<file path="src/rtl/axi4lite_pkg.sv">
// Shared types for the AXI4-Lite register bank slave:
// response codes, FSM states and an elaboration-time log2 helper.
package axi4lite_pkg;

   localparam logic [1:0] RESP_OKAY   = 2'b00;
   localparam logic [1:0] RESP_SLVERR = 2'b10;

   typedef enum logic [1:0] {
      W_COLLECT,
      W_ISSUE,
      W_RESP
   } wr_state_t;

   typedef enum logic [1:0] {
      R_IDLE,
      R_WAIT,
      R_RESP
   } rd_state_t;

   function automatic int clog2(input int v);
      int r;
      r = 0;
      while ((1 << r) < v) r = r + 1;
      return r;
   endfunction

endpackage

</file>
<file path="src/rtl/axi4lite_rd_lat_ctr.sv">
// Backing-memory read latency counter; pulses cap in the cycle
// mem_rd_data becomes valid (same cycle as start when RD_LAT is 0).
module axi4lite_rd_lat_ctr #(
   parameter int RD_LAT = 1
) (
   input  logic aclk,
   input  logic aresetn,
   input  logic start,
   output logic cap
);

   logic [1:0] cnt;

   always_ff @(posedge aclk or negedge aresetn) begin
      if (!aresetn) begin
         cnt <= '0;
      end else if (start) begin
         cnt <= 2'(RD_LAT);
      end else if (cnt != 2'd0) begin
         cnt <= cnt - 2'd1;
      end
   end

   assign cap = (RD_LAT == 0) ? start : (cnt == 2'd1);

endmodule

</file>
<file path="src/rtl/axi4lite_regbank_slave.sv">
// AXI4-Lite slave bridging to a word-indexed register bank / BRAM,
// with independent AW/W capture, range decode and fixed read latency.
module axi4lite_regbank_slave
   import axi4lite_pkg::*;
#(
   parameter  int ADDR_W   = 32,
   parameter  int DATA_W   = 32,
   parameter  int NUM_REGS = 64,
   parameter  int RD_LAT   = 1,
   localparam int STRB_W   = DATA_W / 8,
   localparam int OFS      = clog2(STRB_W),
   localparam int IDX_W    = (NUM_REGS > 1) ? clog2(NUM_REGS) : 1
) (
   input  logic              aclk,
   input  logic              aresetn,
   input  logic              awvalid,
   output logic              awready,
   input  logic [ADDR_W-1:0] awaddr,
   input  logic [2:0]        awprot,
   input  logic              wvalid,
   output logic              wready,
   input  logic [DATA_W-1:0] wdata,
   input  logic [STRB_W-1:0] wstrb,
   output logic              bvalid,
   input  logic              bready,
   output logic [1:0]        bresp,
   input  logic              arvalid,
   output logic              arready,
   input  logic [ADDR_W-1:0] araddr,
   input  logic [2:0]        arprot,
   output logic              rvalid,
   input  logic              rready,
   output logic [DATA_W-1:0] rdata,
   output logic [1:0]        rresp,
   output logic              mem_wr_en,
   output logic [IDX_W-1:0]  mem_wr_idx,
   output logic [DATA_W-1:0] mem_wr_data,
   output logic [STRB_W-1:0] mem_wr_strb,
   output logic              mem_rd_en,
   output logic [IDX_W-1:0]  mem_rd_idx,
   input  logic [DATA_W-1:0] mem_rd_data
);

   function automatic logic oor(input logic [ADDR_W-1:0] a);
      return (a >> OFS) >= ADDR_W'(NUM_REGS);
   endfunction

   function automatic logic [IDX_W-1:0] idx(input logic [ADDR_W-1:0] a);
      return IDX_W'(a >> OFS);
   endfunction

   wr_state_t wr_state, wr_next;
   rd_state_t rd_state, rd_next;
   logic aw_held, w_held, aw_oor;
   logic aw_hs, w_hs, ar_hs, ar_oor, cap;

   logic unused_prot;
   assign unused_prot = ^{awprot, arprot};

   assign awready = (wr_state == W_COLLECT) & ~aw_held;
   assign wready  = (wr_state == W_COLLECT) & ~w_held;
   assign aw_hs   = awvalid & awready;
   assign w_hs    = wvalid & wready;
   assign bvalid  = (wr_state == W_RESP);

   always_comb begin
      wr_next = wr_state;
      unique case (wr_state)
         W_COLLECT:
            if ((aw_held | aw_hs) & (w_held | w_hs)) wr_next = W_ISSUE;
         W_ISSUE:
            wr_next = W_RESP;
         W_RESP:
            if (bready) wr_next = W_COLLECT;
         default:
            wr_next = W_COLLECT;
      endcase
   end

   // Holding registers double as the registered mem_wr_* outputs.
   always_ff @(posedge aclk or negedge aresetn) begin
      if (!aresetn) begin
         wr_state    <= W_COLLECT;
         aw_held     <= 1'b0;
         w_held      <= 1'b0;
         aw_oor      <= 1'b0;
         mem_wr_en   <= 1'b0;
         mem_wr_idx  <= '0;
         mem_wr_data <= '0;
         mem_wr_strb <= '0;
         bresp       <= RESP_OKAY;
      end else begin
         wr_state  <= wr_next;
         mem_wr_en <= 1'b0;
         if (aw_hs) begin
            aw_held    <= 1'b1;
            aw_oor     <= oor(awaddr);
            mem_wr_idx <= idx(awaddr);
         end
         if (w_hs) begin
            w_held      <= 1'b1;
            mem_wr_data <= wdata;
            mem_wr_strb <= wstrb;
         end
         if (wr_state == W_COLLECT && wr_next == W_ISSUE)
            mem_wr_en <= aw_hs ? ~oor(awaddr) : ~aw_oor;
         if (wr_state == W_ISSUE)
            bresp <= aw_oor ? RESP_SLVERR : RESP_OKAY;
         if (wr_state == W_RESP && bready) begin
            aw_held <= 1'b0;
            w_held  <= 1'b0;
         end
      end
   end

   assign arready = (rd_state == R_IDLE);
   assign ar_hs   = arvalid & arready;
   assign ar_oor  = oor(araddr);
   assign rvalid  = (rd_state == R_RESP);

   always_comb begin
      rd_next = rd_state;
      unique case (rd_state)
         R_IDLE:
            if (arvalid) rd_next = ar_oor ? R_RESP : R_WAIT;
         R_WAIT:
            if (cap) rd_next = R_RESP;
         R_RESP:
            if (rready) rd_next = R_IDLE;
         default:
            rd_next = R_IDLE;
      endcase
   end

   always_ff @(posedge aclk or negedge aresetn) begin
      if (!aresetn) begin
         rd_state   <= R_IDLE;
         mem_rd_en  <= 1'b0;
         mem_rd_idx <= '0;
         rdata      <= '0;
         rresp      <= RESP_OKAY;
      end else begin
         rd_state  <= rd_next;
         mem_rd_en <= 1'b0;
         if (ar_hs) begin
            mem_rd_idx <= idx(araddr);
            mem_rd_en  <= ~ar_oor;
            if (ar_oor) begin
               rdata <= '0;
               rresp <= RESP_SLVERR;
            end
         end
         if (rd_state == R_WAIT && cap) begin
            rdata <= mem_rd_data;
            rresp <= RESP_OKAY;
         end
      end
   end

   axi4lite_rd_lat_ctr #(
      .RD_LAT (RD_LAT)
   ) u_lat (
      .aclk    (aclk),
      .aresetn (aresetn),
      .start   (mem_rd_en),
      .cap     (cap)
   );

endmodule

</file>
<file path="config.mk">
export PLATFORM = asap7
export DESIGN_NAME = axi4lite_regbank_slave
export DESIGN_NICKNAME = d
export VERILOG_FILES = /design/src/rtl/axi4lite_pkg.sv /design/src/rtl/axi4lite_rd_lat_ctr.sv /design/src/rtl/axi4lite_regbank_slave.sv
export SDC_FILE = /design/constraint.sdc
export NUM_CORES = 1
export LEC_CHECK = 0
export ABC_AREA = 1
export BUFFER_PORTS_ARGS = -buffer_cell BUFx2_ASAP7_75t_R
export CAP_MARGIN = 40
export CORE_MARGIN = 1
export CORE_UTILIZATION = 53
export CORNER = BC
export CTS_BUF_LIST = BUFx2_ASAP7_75t_R
export DETAILED_ROUTE_END_ITERATION = 10
export GPL_TIMING_DRIVEN = 0
export PLACE_DENSITY = 0.91
export SLEW_MARGIN = 20
export SYNTH_ARGS = -nofsm -noshare
export SYNTH_HDL_FRONTEND = slang
export SYNTH_SLANG_ARGS = --single-unit
</file>
<file path="constraint.sdc">
# times in ps, capacitances in fF
create_clock -name aclk -period 455 [get_ports aclk]
set_clock_uncertainty 10 [all_clocks]
set_input_delay 22.75 -clock aclk [delete_from_list [all_inputs] [get_ports aclk]]
set_output_delay 22.75 -clock aclk [all_outputs]
set_load 5 [all_outputs]
</file>
==> metrics.md, run 1 <==
| Metric | Value |
|---|---|
| Status | complete, no violations |
| Critical Path AT | 217 ps |
| Minimum clock period | 250 ps |
| Io pins | 236 |
| RSZ-0062 raised after global routing | false |
| Reg-to-reg slack, setup | 244 ps |
| Gr usage total | 14.7% |
| Routed length on M4 | 419 µm |
| First-pass GRT wire length | 3140 µm |
| Cell Area, Synth | 63.4 µm² |
| Via count | 6,782 |
| CP max FO | 10 |
| Yosys top cell area share | 55.6% |
| Max Buffers Root-to-Sink | 2 |
| Detailed-route DRC error count | 0 |
| Cell accounting for the most synthesized area | DFFASRHQNx1 |
| HPWL after detailed placement | 1230 µm |
| IO Port Bufs | 222 |
| M2 Wirelength | 573 µm |
| Initial DRC count | 156 |
| Vias in the first global route | 6,346 |
| Crit share post-route | 54.9% |
| M3 wire len | 1170 µm |
| Antenna Cells | 0 |
| Hold WC Path Type | input port to register |
| Pre-antenna DRT Iters | 5 |
| Most frequent cells after synthesis | INVx1, DFFASRHQNx1, AO21x1 |
| Max-cap viol count | 0 |
| Final non-filler cell area | 104 µm² |
| TNS Setup | 0 ps |
| Ys flop type | DFFASRHQNx1 |
| Nets | 1,142 |
| Buf+Inv Stages, Crit Path | 3 |
| CTS tree | built |
| H-tree depth | 3 |
| Starting Density | 53.8% |
| Worst path slowest cell | DFFASRHQNx1 |
| Seq cells post-synth | 93 |
| Crit end category | output pin |
| Area grow syn2layout | 63.7% |
| Async S/R FF share, synth | 100% |
| Core Region | 118 µm² |
| Post_cts resized | 0 |
| Synth cell types | 26 |
| Yosys warns | 1 |
| WHS | 1.37 ps |
| Max stage delay on crit path | 60 ps |
| CTS Hold Bufs | 173 |
| Required @ worst endpoint | 422 ps |
| Die X | 12.9 µm |
| Wire per inst | 2.10 µm |
| Crit Path Class | register to output pin |
| Pins Over Slew Limit | 0 |
| Row cnt | 40 |
| Via/cell ratio | 6.27 |
| VDD IR max | 5100 µV |
| CP dominant cell by count | BUFx3 |
| Post-Route WL | 2270 µm |
| Finished Layout Cells | 1,082 |
| Setup Viol. Count Final | 0 |
| Worst R2R Path Depth | 7 |
| Die Area | 167 µm² |
| Grt ovf | 0 |
| Worst path depth | 5 |
| Worst Hold Depth | 5 |
| Crit path launch type | register |
| Area after DPL | 86.4 µm² |
| DIE HEIGHT | 12.9 µm |
| Top cells by area, synth | DFFASRHQNx1, AO21x1, INVx1 |
| Share of post-route cells with drive strength above 1 | 50.6% |
| Worst skew pair latency | 51 ps |
| Top Family by Delay on Critical Path | buffers and inverters |
| Worst-Margin Slew | 141 ps |
| Fmax | 4.00 GHz |
| Slew margin rel. | 55.9% |
| Post-CTS Setup Inserts | 0 |
| Top-count cell post-synth | INVx1 |
| Placed Instances | 842 |
| Leakage | 52.4 nW |
| Gpl congestion | 0.562 |
| Power density cells | 10,900 mW/mm² |
| Clk pin slew, worst setup/hold paths | 33 ps |
| Root Buffer | BUFx2 |
| Number of CTS-inserted buffers | 9 |
| Post-synthesis average cell area | 0.142 µm² |
| Final Hold Vio Count | 0 |
| CP cell instances | NAND2x2 -> NOR2x1 -> BUFx3 -> BUFx3 -> BUFx2 |
| CTS sink count | 93 |
| ANT nets after route | 0 |
| Mapped Cells | 446 |
| Post-synthesis sequential area ratio | 55.6% |
| Largest net degree at the start of global routing | 53 |
| Fill cells | 342 |
[kinds of logic (layout without fill, tap and decap cells)]
| group | after synthesis | count (layout) | share of synthesized area (%) |
|---|---|---|---|
| and+or+nand+nor | 142 | 142 | 20.4 |
| buffers and inverters | 118 | 581 | 9.63 |
| DFF | 93 | 93 | 55.6 |
| AOI/OAI and AO/OA | 91 | 91 | 14.3 |
| other | 2 | 95 | 0.138 |
[power by group]
part           leakage, nW  internal (W)  total (W)  switching, W
Sequential            10.1      0.000351   0.000387     0.0000364
Combinational         41.6      0.000240   0.000599      0.000360
Clock                0.718     0.0000348   0.000145      0.000111
Total                 52.4      0.000625    0.00113      0.000507
[per-stage QoR]
stage	total power [W]	util (%)	worst slack [ps]
4_1_cts	0.00107	85.0	213
6_report	0.00113	88.1	205
3_5_place_dp	0.000904	73.3	267
3_3_place_gp	0.000894	73.0	269
5_1_grt	0.00115	88.1	199
2_1_floorplan	0.000749	-	270
[metal layers]
metal | up-vias | GRT usage (%) | part of all wire (%)
M3 | 888 | 31.9 | 51
M5 | 0 | 4.82 | 4.7
M2 | 3387 | 28.6 | 25
M6 | 0 | 0 | 0
M4 | 133 | 6.99 | 18
M1 | 2374 | - | -
M7 | - | 0 | 0
[sequential cells by signal, indices dropped and copies added (netlist names)]
name / count
mem_wr_strb: 4
aw_held: 1
mem_rd_idx: 6
mem_rd_en: 1
mem_wr_data: 32
rresp: 1
rdata: 32
bresp: 1
mem_wr_idx: 6
wr_state: 2
aw_oor: 1
rd_state: 2
u_lat.cnt: 2
mem_wr_en: 1
w_held: 1
[layout make-up]
cell class	instances	area, µm²	area share, %
multi-input combinational	233	22.0	21.2
clock buffer	9	0.656	0.632
timing repair buffer	447	32.8	31.6
clock inverter	7	0.496	0.477
inverter	96	4.21	4.06
sequential	93	35.3	34.0
buffer	22	1.90	1.83
tap	80	2.33	2.25
tie	95	4.16	4.00
[worst paths after layout]
path,startpoint,endpoint
hold / removal,arvalid,rd_state[1]
min in group asynchronous,aresetn,rdata[13]
max in group asynchronous,aresetn,mem_wr_data[30]
setup / recovery,wr_state[1],wready
hold reg to reg,rdata[24],rdata[24]
setup reg to reg,wr_state[1],aw_oor
[worst min-delay path: cells and delay by family]
kind / cells / cell delay [ps]
buffers and inverters: 2 / 25
and+or+nand+nor: 2 / 18
AOI/OAI and AO/OA: 1 / 9
[cell usage in the layout, fill, tap and decap left out]
cell type	synthesis	layout
BUFx2	16	470
INVx1	95	95
DFFASRHQNx1	93	93
TIEHIx1	1	93
AO21x1	51	51
AND3x1	44	44
NAND2x1	43	43
NOR2x1	33	33
OAI21x1	33	33
AND2x2	10	10
OA21x2	4	4
INVx2	1	4
NAND2x2	3	3
BUFx3	2	3
BUFx6f	3	3
OR4x1	2	2
AND4x1	2	2
AOI21x1	2	2
TIELOx1	1	2
INVx3	0	2
INVx4	0	2
NOR2x2	1	1
OA211x2	1	1
OR2x2	1	1
BUFx4f	1	1
NOR3x1	1	1
AND2x4	1	1
NAND3x1	1	1
BUFx16f	0	1
Power figures use the tool's default switching activity.
==> inputs of run 2 (changes only) <==
--- a/config.mk
+++ b/config.mk
@@ -9,12 +9,12 @@
 export BUFFER_PORTS_ARGS = -buffer_cell BUFx2_ASAP7_75t_R
 export CAP_MARGIN = 40
 export CORE_MARGIN = 1
-export CORE_UTILIZATION = 53
+export CORE_UTILIZATION = 49
 export CORNER = BC
 export CTS_BUF_LIST = BUFx2_ASAP7_75t_R
 export DETAILED_ROUTE_END_ITERATION = 10
 export GPL_TIMING_DRIVEN = 0
-export PLACE_DENSITY = 0.91
+export PLACE_DENSITY = 0.85
 export SLEW_MARGIN = 20
 export SYNTH_ARGS = -nofsm -noshare
 export SYNTH_HDL_FRONTEND = slang
==> constraint.sdc (replaced) <==
# times in ps, capacitances in fF
create_clock -name aclk -period 250 [get_ports aclk]
set_clock_uncertainty 10 [all_clocks]
set_input_delay 12.5 -clock aclk [delete_from_list [all_inputs] [get_ports aclk]]
set_output_delay 12.5 -clock aclk [all_outputs]
set_load 5 [all_outputs]
==> metrics.md, run 2 (synthesis gave the netlist of run 1 again) <==
| Metric | Value |
|---|---|
| Share of post-route cells with drive strength above 1 | 54.5% (+3.9 points) |
| Worst slack, placed | 60.4 ps (-207 ps) |
| Tot Pwr | 0.00208 W (+84%) |
| Nets | 1,227 (+7.4%) |
| Root Buffer | BUFx2 |
| HPWL after detailed placement | 1200 µm (-2.2%) |
| Fmax | 4.35 GHz |
| Setup Viol. Count Final | 0 (unchanged) |
| CP dominant cell by count | BUFx3 |
| Vias in the first global route | 6,153 (-3.0%) |
| Reg area | 35.3 µm² (unchanged) |
| Row cnt | 41 (+2.5%) |
| Clk pin slew, worst setup/hold paths | 32 ps (about the same) |
| Top Family by Delay on Critical Path | buffers and inverters |
| Crit end category | output pin |
| Worst R2R Path Depth | 8 (+1) |
| Crit Path Class | register to output pin |
| Worst skew pair latency | 49 ps (-2 ps) |
| Grt ovf | 0 (unchanged) |
| Core Region | 126 µm² (+6.6%) |
| Minimum clock period | 230 ps |
| Via/cell ratio | 6.06 (-3.3%) |
| H-tree depth | 3 (unchanged) |
| Most common cell after layout, fill and taps aside | BUFx2 |
| Reg-to-reg slack, setup | 39 ps (-204 ps) |
| RSZ-0062 raised after global routing | false |
| Post-Route WL | 2360 µm (+4.1%) |
| CP cell instances | NAND2x2 -> NOR2x1 -> BUFx3 -> BUFx3 -> BUFx2 |
| Multi-input gate area | 22.0 µm² (unchanged) |
| IO Port Bufs | 222 (unchanged) |
| Buf+Inv Stages, Crit Path | 3 (unchanged) |
| Starting Density | 50.5% (-3.3 points) |
| Gr usage total | 12.7% (-2.0 points) |
| Wire per inst | 2.02 µm (-3.7%) |
| Die Area | 179 µm² (+6.9%) |
| PnR worst setup slack | 20.1 ps (-185 ps) |
| Crit Reg-Reg Endpoint | rdata[12] |
| Worst path slowest cell | DFFASRHQNx1 |
| Hold path startpoint | araddr[17] |
| FF-to-FF Start | rd_state[0] |
| CTS tree | built |
| Worst Hold Depth | 7 (+2) |
| DIE HEIGHT | 13.4 µm (+3.4%) |
| Via count | 7,082 (+4.4%) |
| Area grow syn2layout | 73.5% |
| Finished Layout Cells | 1,169 (+8.0%) |
| ANT nets after route | 0 (unchanged) |
| Largest net degree at the start of global routing | 52 (-1.9%) |
| Worst-Margin Slew | 154 ps (+13.2 ps) |
| Critical Path AT | 207 ps (-10 ps) |
| Max-cap viol count | 0 (unchanged) |
| Fill cells | 414 (+21%) |
| M2 Wirelength | 601 µm (+4.9%) |
| VDD IR max | 8270 µV (+62%) |
| Crit path launch type | register |
| Max Buffers Root-to-Sink | 2 (unchanged) |
| Io pins | 236 (unchanged) |
| Number of CTS-inserted buffers | 9 (unchanged) |
| M3 wire len | 1260 µm (+7.7%) |
| Pins Over Slew Limit | 0 (unchanged) |
| Pre-antenna DRT Iters | 4 (-1) |
| Max stage delay on crit path | 58 ps (-2 ps) |
| TNS Setup | 0 ps (unchanged) |
| Routed length on M4 | 346 µm (-17%) |
| First-pass GRT wire length | 2910 µm (-7.4%) |
| Power density cells | 18,900 mW/mm² (+73%) |
| CP max FO | 10 (unchanged) |
| Final Hold Vio Count | 0 (unchanged) |
| Die X | 13.4 µm (+3.4%) |
| Antenna Cells | 0 (unchanged) |
| Placed Instances | 844 (+0.24%) |
| Slew margin rel. | 51.8% (-4.1 points) |
| Gpl congestion | 0.570 (+1.3%) |
| Required @ worst endpoint | 228 ps (-195 ps) |
| Status | complete, no violations |
| Detailed-route DRC error count | 0 (unchanged) |
| Hold WC Path Type | input port to register |
| Leakage | 57.6 nW (+9.8%) |
| Hold EP | rd_state[0] |
| Largest regs | mem_wr_data x32, rdata x32 |
| Most frequent cells in the layout | BUFx2, INVx1, DFFASRHQNx1, TIEHIx1, AO21x1 |
| CTS sink count | 93 (unchanged) |
| Initial DRC count | 90 (-42%) |
| Crit share post-route | 92.0% |
-- run 2: cell types whose count changed in the layout (fill, tap and decap cells not counted), sizes merged --
cell / before / now
BUF: 478 / 568
INV: 103 / 98
-- run 2: final cells by class --
cell class	instances	area share, %
Timing Repair Buffer	532	35.5
Sequential cell	93	32.0
Multi-Input combinational cell	233	20.0
Inverter	96	3.83
Tie cell	95	3.77
Tap cell	82	2.17
Buffer	22	1.72
Clock buffer	14	0.927
Clock inverter	2	0.106
-- run 2: per-stage QoR --
stage / utilization [%] / hold slack [ps] / instance area (µm²)
final: 87.7 / 2.91 / 110
after global placement: 68.6 / 17.3 / 86.1
after global routing: 87.7 / 1.19 / 110
after CTS: 79.9 / -28.6 / 100
after detailed placement: 68.8 / 17.6 / 86.4
after floorplan: - / -14.4 / 67.5
-- run 2: worst min-delay path, stage by stage --
cell and delay [ps]:
BUFx2 10, NOR2x1 7, NAND2x1 6, NOR2x1 6, NAND2x1 10, NOR2x1 9, AO21x1 16
-- run 2: layer usage --
| layer | global-route usage (%) | part of all wire (%) | vias to the layer above |
|---|---|---|---|
| M7 | 0 | 0 | - |
| M6 | 0 | 0 | 0 |
| M5 | 6.08 | 6.5 | 0 |
| M4 | 6.04 | 15 | 149 |
| M3 | 26.6 | 53 | 785 |
| M2 | 23.9 | 25 | 3604 |
| M1 | - | - | 2544 |
-- run 2: how the worst max path moves through the flow --
stage,startpoint,slack (ps),end,cells after the start
after floorplan,wr_state[1],65,aw_oor,6
after global placement,wr_state[1],65,aw_oor,6
after detailed placement,wr_state[1],60,aw_oor,6
after CTS,wr_state[1],21,wready,5
after global routing,wr_state[1],12,wready,5
final,wr_state[1],20,wready,5
-- run 2: where the power goes --
| part | switching (W) | internal [W] | total (W) |
|---|---|---|---|
| clock network | 0.000181 | 0.0000761 | 0.000257 |
| registers | 0.0000634 | 0.000638 | 0.000702 |
| logic | 0.000648 | 0.000472 | 0.00112 |
| total | 0.000892 | 0.00119 | 0.00208 |
-- run 2: timing repair --
action	4_1_cts	5_1_grt
resized for setup	0	0
hold buffers	175	134
endpoints found under the hold margin	131	49
setup buffers	0	0
==> inputs of run 3 (changes only) <==
--- a/config.mk
+++ b/config.mk
@@ -5,7 +5,7 @@
 export SDC_FILE = /design/constraint.sdc
 export NUM_CORES = 1
 export LEC_CHECK = 0
-export ABC_AREA = 1
+export ABC_AREA = 0
 export BUFFER_PORTS_ARGS = -buffer_cell BUFx2_ASAP7_75t_R
 export CAP_MARGIN = 40
 export CORE_MARGIN = 1
==> metrics.md, run 3 <==
| Metric | Value |
|---|---|
| Status | complete, no violations |
| Power share of the clock group | 12.3% (about the same) |
| Gpl congestion | 0.583 (+2.3%) |
| Hold WC Path Type | input port to register |
| Sw Ratio | 42.3% (-0.60 points) |
| Power density cells | 19,200 mW/mm² (+1.6%) |
| Initial DRC count | 149 (+66%) |
| Adder-cell share of the synthesized area | 0% (unchanged) |
| Root Buffer | BUFx2 |
| Io pins | 236 (unchanged) |
| Setup Viol. Count Final | 0 (unchanged) |
| Top cells by area, synth | DFFASRHQNx1, AO21x1, INVx1 |
| Post-synthesis sequential area ratio | 57.0% (+1.5 points) |
| Worst skew pair latency | 50 ps (about the same) |
| XOR/XNOR Fraction of Synth Area | 0% (unchanged) |
| Fmax | 4.35 GHz (about the same) |
| Synth cell types | 26 (unchanged) |
| Worst path slowest cell | DFFASRHQNx1 |
| Post-synthesis simple-gate area fraction | 17.6% (-2.7 points) |
| RSZ-0062 raised after global routing | false |
| CP cell instances | AND3x1 -> BUFx3 -> BUFx3 -> BUFx2 |
| Core Region | 124 µm² (-1.4%) |
| Post-Route WL | 2210 µm (-6.2%) |
| Logic pwr share | 53.9% (about the same) |
| Worst-Margin Slew | 149 ps (-4.97 ps) |
| Wire per inst | 1.95 µm (-3.4%) |
| Placed Instances | 825 (-2.3%) |
| Finished Layout Cells | 1,135 (-2.9%) |
| DIE HEIGHT | 13.2 µm (-1.1%) |
| Largest regs | mem_wr_data x32, rdata x32 |
| Largest family of logic cells by synthesized area | simple AND/OR/NAND/NOR gates |
| Top-count cell post-synth | INVx1 |
| Share of power burned in registers | 33.8% (about the same) |
| Tot Pwr | 0.00206 W (-0.88%) |
| Leakage | 55.2 nW (-4.2%) |
| Async S/R FF share, synth | 100% (unchanged) |
| Max stage delay on crit path | 62 ps (+3 ps) |
| Via/cell ratio | 6.09 (+0.49%) |
| Antenna Cells | 0 (unchanged) |
| Detailed-route DRC error count | 0 (unchanged) |
| Share of post-route cells with drive strength above 1 | 58.0% (+3.6 points) |
| Cell accounting for the most synthesized area | DFFASRHQNx1 |
| WHS | 3.36 ps (+0.445 ps) |
| Die Area | 175 µm² (-2.2%) |
| Most frequent cells after synthesis | INVx1, DFFASRHQNx1, AO21x1 |
| Reg-to-reg slack, setup | 38 ps (about the same) |
| Via count | 6,910 (-2.4%) |
| Slew margin rel. | 53.4% (+1.6 points) |
| Mapped Cells | 426 (-4.5%) |
| Number of CTS-inserted buffers | 9 (unchanged) |
| Nets | 1,193 (-2.8%) |
| Clk pin slew, worst setup/hold paths | 35 ps (+3 ps) |
| P_int | 0.00119 W (+0.17%) |
| CP dominant cell by count | BUFx3 |
| Final Hold Vio Count | 0 (unchanged) |
| Critical Path AT | 207 ps (about the same) |
| Die X | 13.2 µm (-1.1%) |
| Pins Over Slew Limit | 0 (unchanged) |
| Most frequent cells in the layout | BUFx2, INVx1, DFFASRHQNx1, TIEHIx1, AO21x1 |
| Post-synthesis compound-gate area fraction | 15.0% (+0.66 points) |
| Pre-antenna DRT Iters | 4 (unchanged) |
| CTS tree | built |
| Gr usage total | 12.6% (-0.15 points) |
| Max Buffers Root-to-Sink | 2 (unchanged) |
| Crit end category | output pin |
| ANT nets after route | 0 (unchanged) |
| CP max FO | 10 (unchanged) |
| Crit Path Class | register to output pin |
| Yosys top cell area share | 57.0% (+1.5 points) |
| Post-CTS Setup Inserts | 0 (unchanged) |
| H-tree depth | 3 (unchanged) |
| First-pass GRT wire length | 2850 µm (-2.2%) |
| Post-synthesis average cell area | 0.145 µm² (+2.0%) |
| Grt ovf | 0 (unchanged) |
| Crit path launch type | register |
| Required @ worst endpoint | 228 ps (about the same) |
| IO Port Bufs | 223 (+0.45%) |
| Max-cap viol count | 0 (unchanged) |
| TNS Setup | 0 ps (unchanged) |
| CTS sink count | 93 (unchanged) |
| Area grow syn2layout | 73.7% |
| Sw Pwr | 0.000872 W (-2.3%) |
| Ys flop type | DFFASRHQNx1 |
| Row cnt | 41 (unchanged) |
| Cell Area, Synth | 61.8 µm² (-2.6%) |
| HPWL after detailed placement | 1220 µm (+1.8%) |
| Seq cells post-synth | 93 (unchanged) |
| Minimum clock period | 230 ps (-0.106 ps) |
| Yosys warns | 1 (unchanged) |
| Crit share post-route | 91.9% (about the same) |
| Vias in the first global route | 6,133 (-0.33%) |
| Starting Density | 50.0% (-0.58 points) |
| Largest net degree at the start of global routing | 51 (-1.9%) |
| Most common cell after layout, fill and taps aside | BUFx2 |
| VDD IR max | 15,000 µV (+82%) |
-- run 3: changes by cell type in the layout (fill, tap and decap cells not counted), sizes merged, moves of 2 or more --
| cell | before | now |
|---|---|---|
| BUF | 568 | 551 |
| INV | 98 | 103 |
| NOR2 | 34 | 8 |
| AO21 | 51 | 49 |
| OR4 | 2 | 13 |
| NAND2 | 46 | 35 |
| OR3 | 0 | 2 |
| OA211 | 1 | 34 |
| AND3 | 44 | 47 |
| OAI21 | 33 | 1 |
-- run 3: metrics by stage --
stage	instance area, µm²	utilization, %	worst slack (ps)
3_3_place_gp	84.5	68.3	62.4
3_5_place_dp	84.9	68.6	61.5
5_1_grt	107	86.8	11.7
4_1_cts	98.3	79.4	22.1
6_report	107	86.8	20.2
2_1_floorplan	65.9	-	68.1
-- run 3: area by class of cell --
cell class / instances / area, µm²
Timing Repair Buffer: 518 / 38.0
Sequential cell: 93 / 35.3
Multi-Input combinational cell: 211 / 20.1
Fill cell: 427 / 16.3
Inverter: 96 / 4.21
Tie cell: 95 / 4.16
Tap cell: 82 / 2.39
Buffer: 24 / 2.11
Clock buffer: 9 / 0.656
Clock inverter: 7 / 0.437
-- run 3: final timing paths --
kind                                       from   endpoint  cells after the start
worst max-delay path                wr_state[1]     wready                      4
worst min-delay path            mem_rd_data[22]  rdata[22]                      5
worst max register to register      rd_state[1]  rdata[25]                      7
worst min register to register         rresp[1]   rresp[1]                      1
max in group asynchronous               aresetn    aw_held                      5
min in group asynchronous               aresetn  rdata[15]                      6
-- run 3: logic make-up after synthesis --
logic type / Yosys count
flip-flops: 93
buffers and inverters: 120
AND/OR/NAND/NOR: 120
other: 2
AO/OA/AOI/OAI: 91
-- run 3: power groups by stage --
stage / Clock [W] / Sequential [W] / Combinational, W
after floorplan: 0 / 0.000698 / 0.000639
after detailed placement: 0 / 0.000706 / 0.000903
after global routing: 0.000269 / 0.000702 / 0.00114
final: 0.000253 / 0.000696 / 0.00111
after CTS: 0.000251 / 0.000691 / 0.000992
after global placement: 0 / 0.000705 / 0.000892
-- run 3: worst max-delay path, delay by kind of cell (launching register included) --
| kind | cells | cell delay (ps) |
|---|---|---|
| buf+inv | 3 | 66 |
| simple gates | 1 | 27 |
| flops | 1 | 62 |
-- run 3: timing repair --
item,4_1_cts,5_1_grt
hold buffers,169,125
resized for setup,0,0
hold endpoints to repair,132,44
-- run 3: per-layer routing --
| metal | vias to the layer above | GRT usage, % | routed length [µm] |
|---|---|---|---|
| M7 | - | 0 | 0 |
| M6 | 0 | 0 | 0 |
| M2 | 3544 | 23.7 | 585 |
| M3 | 689 | 26.5 | 1200 |
| M1 | 2514 | - | - |
| M4 | 163 | 4.38 | 265 |
| M5 | 0 | 7.37 | 166 |
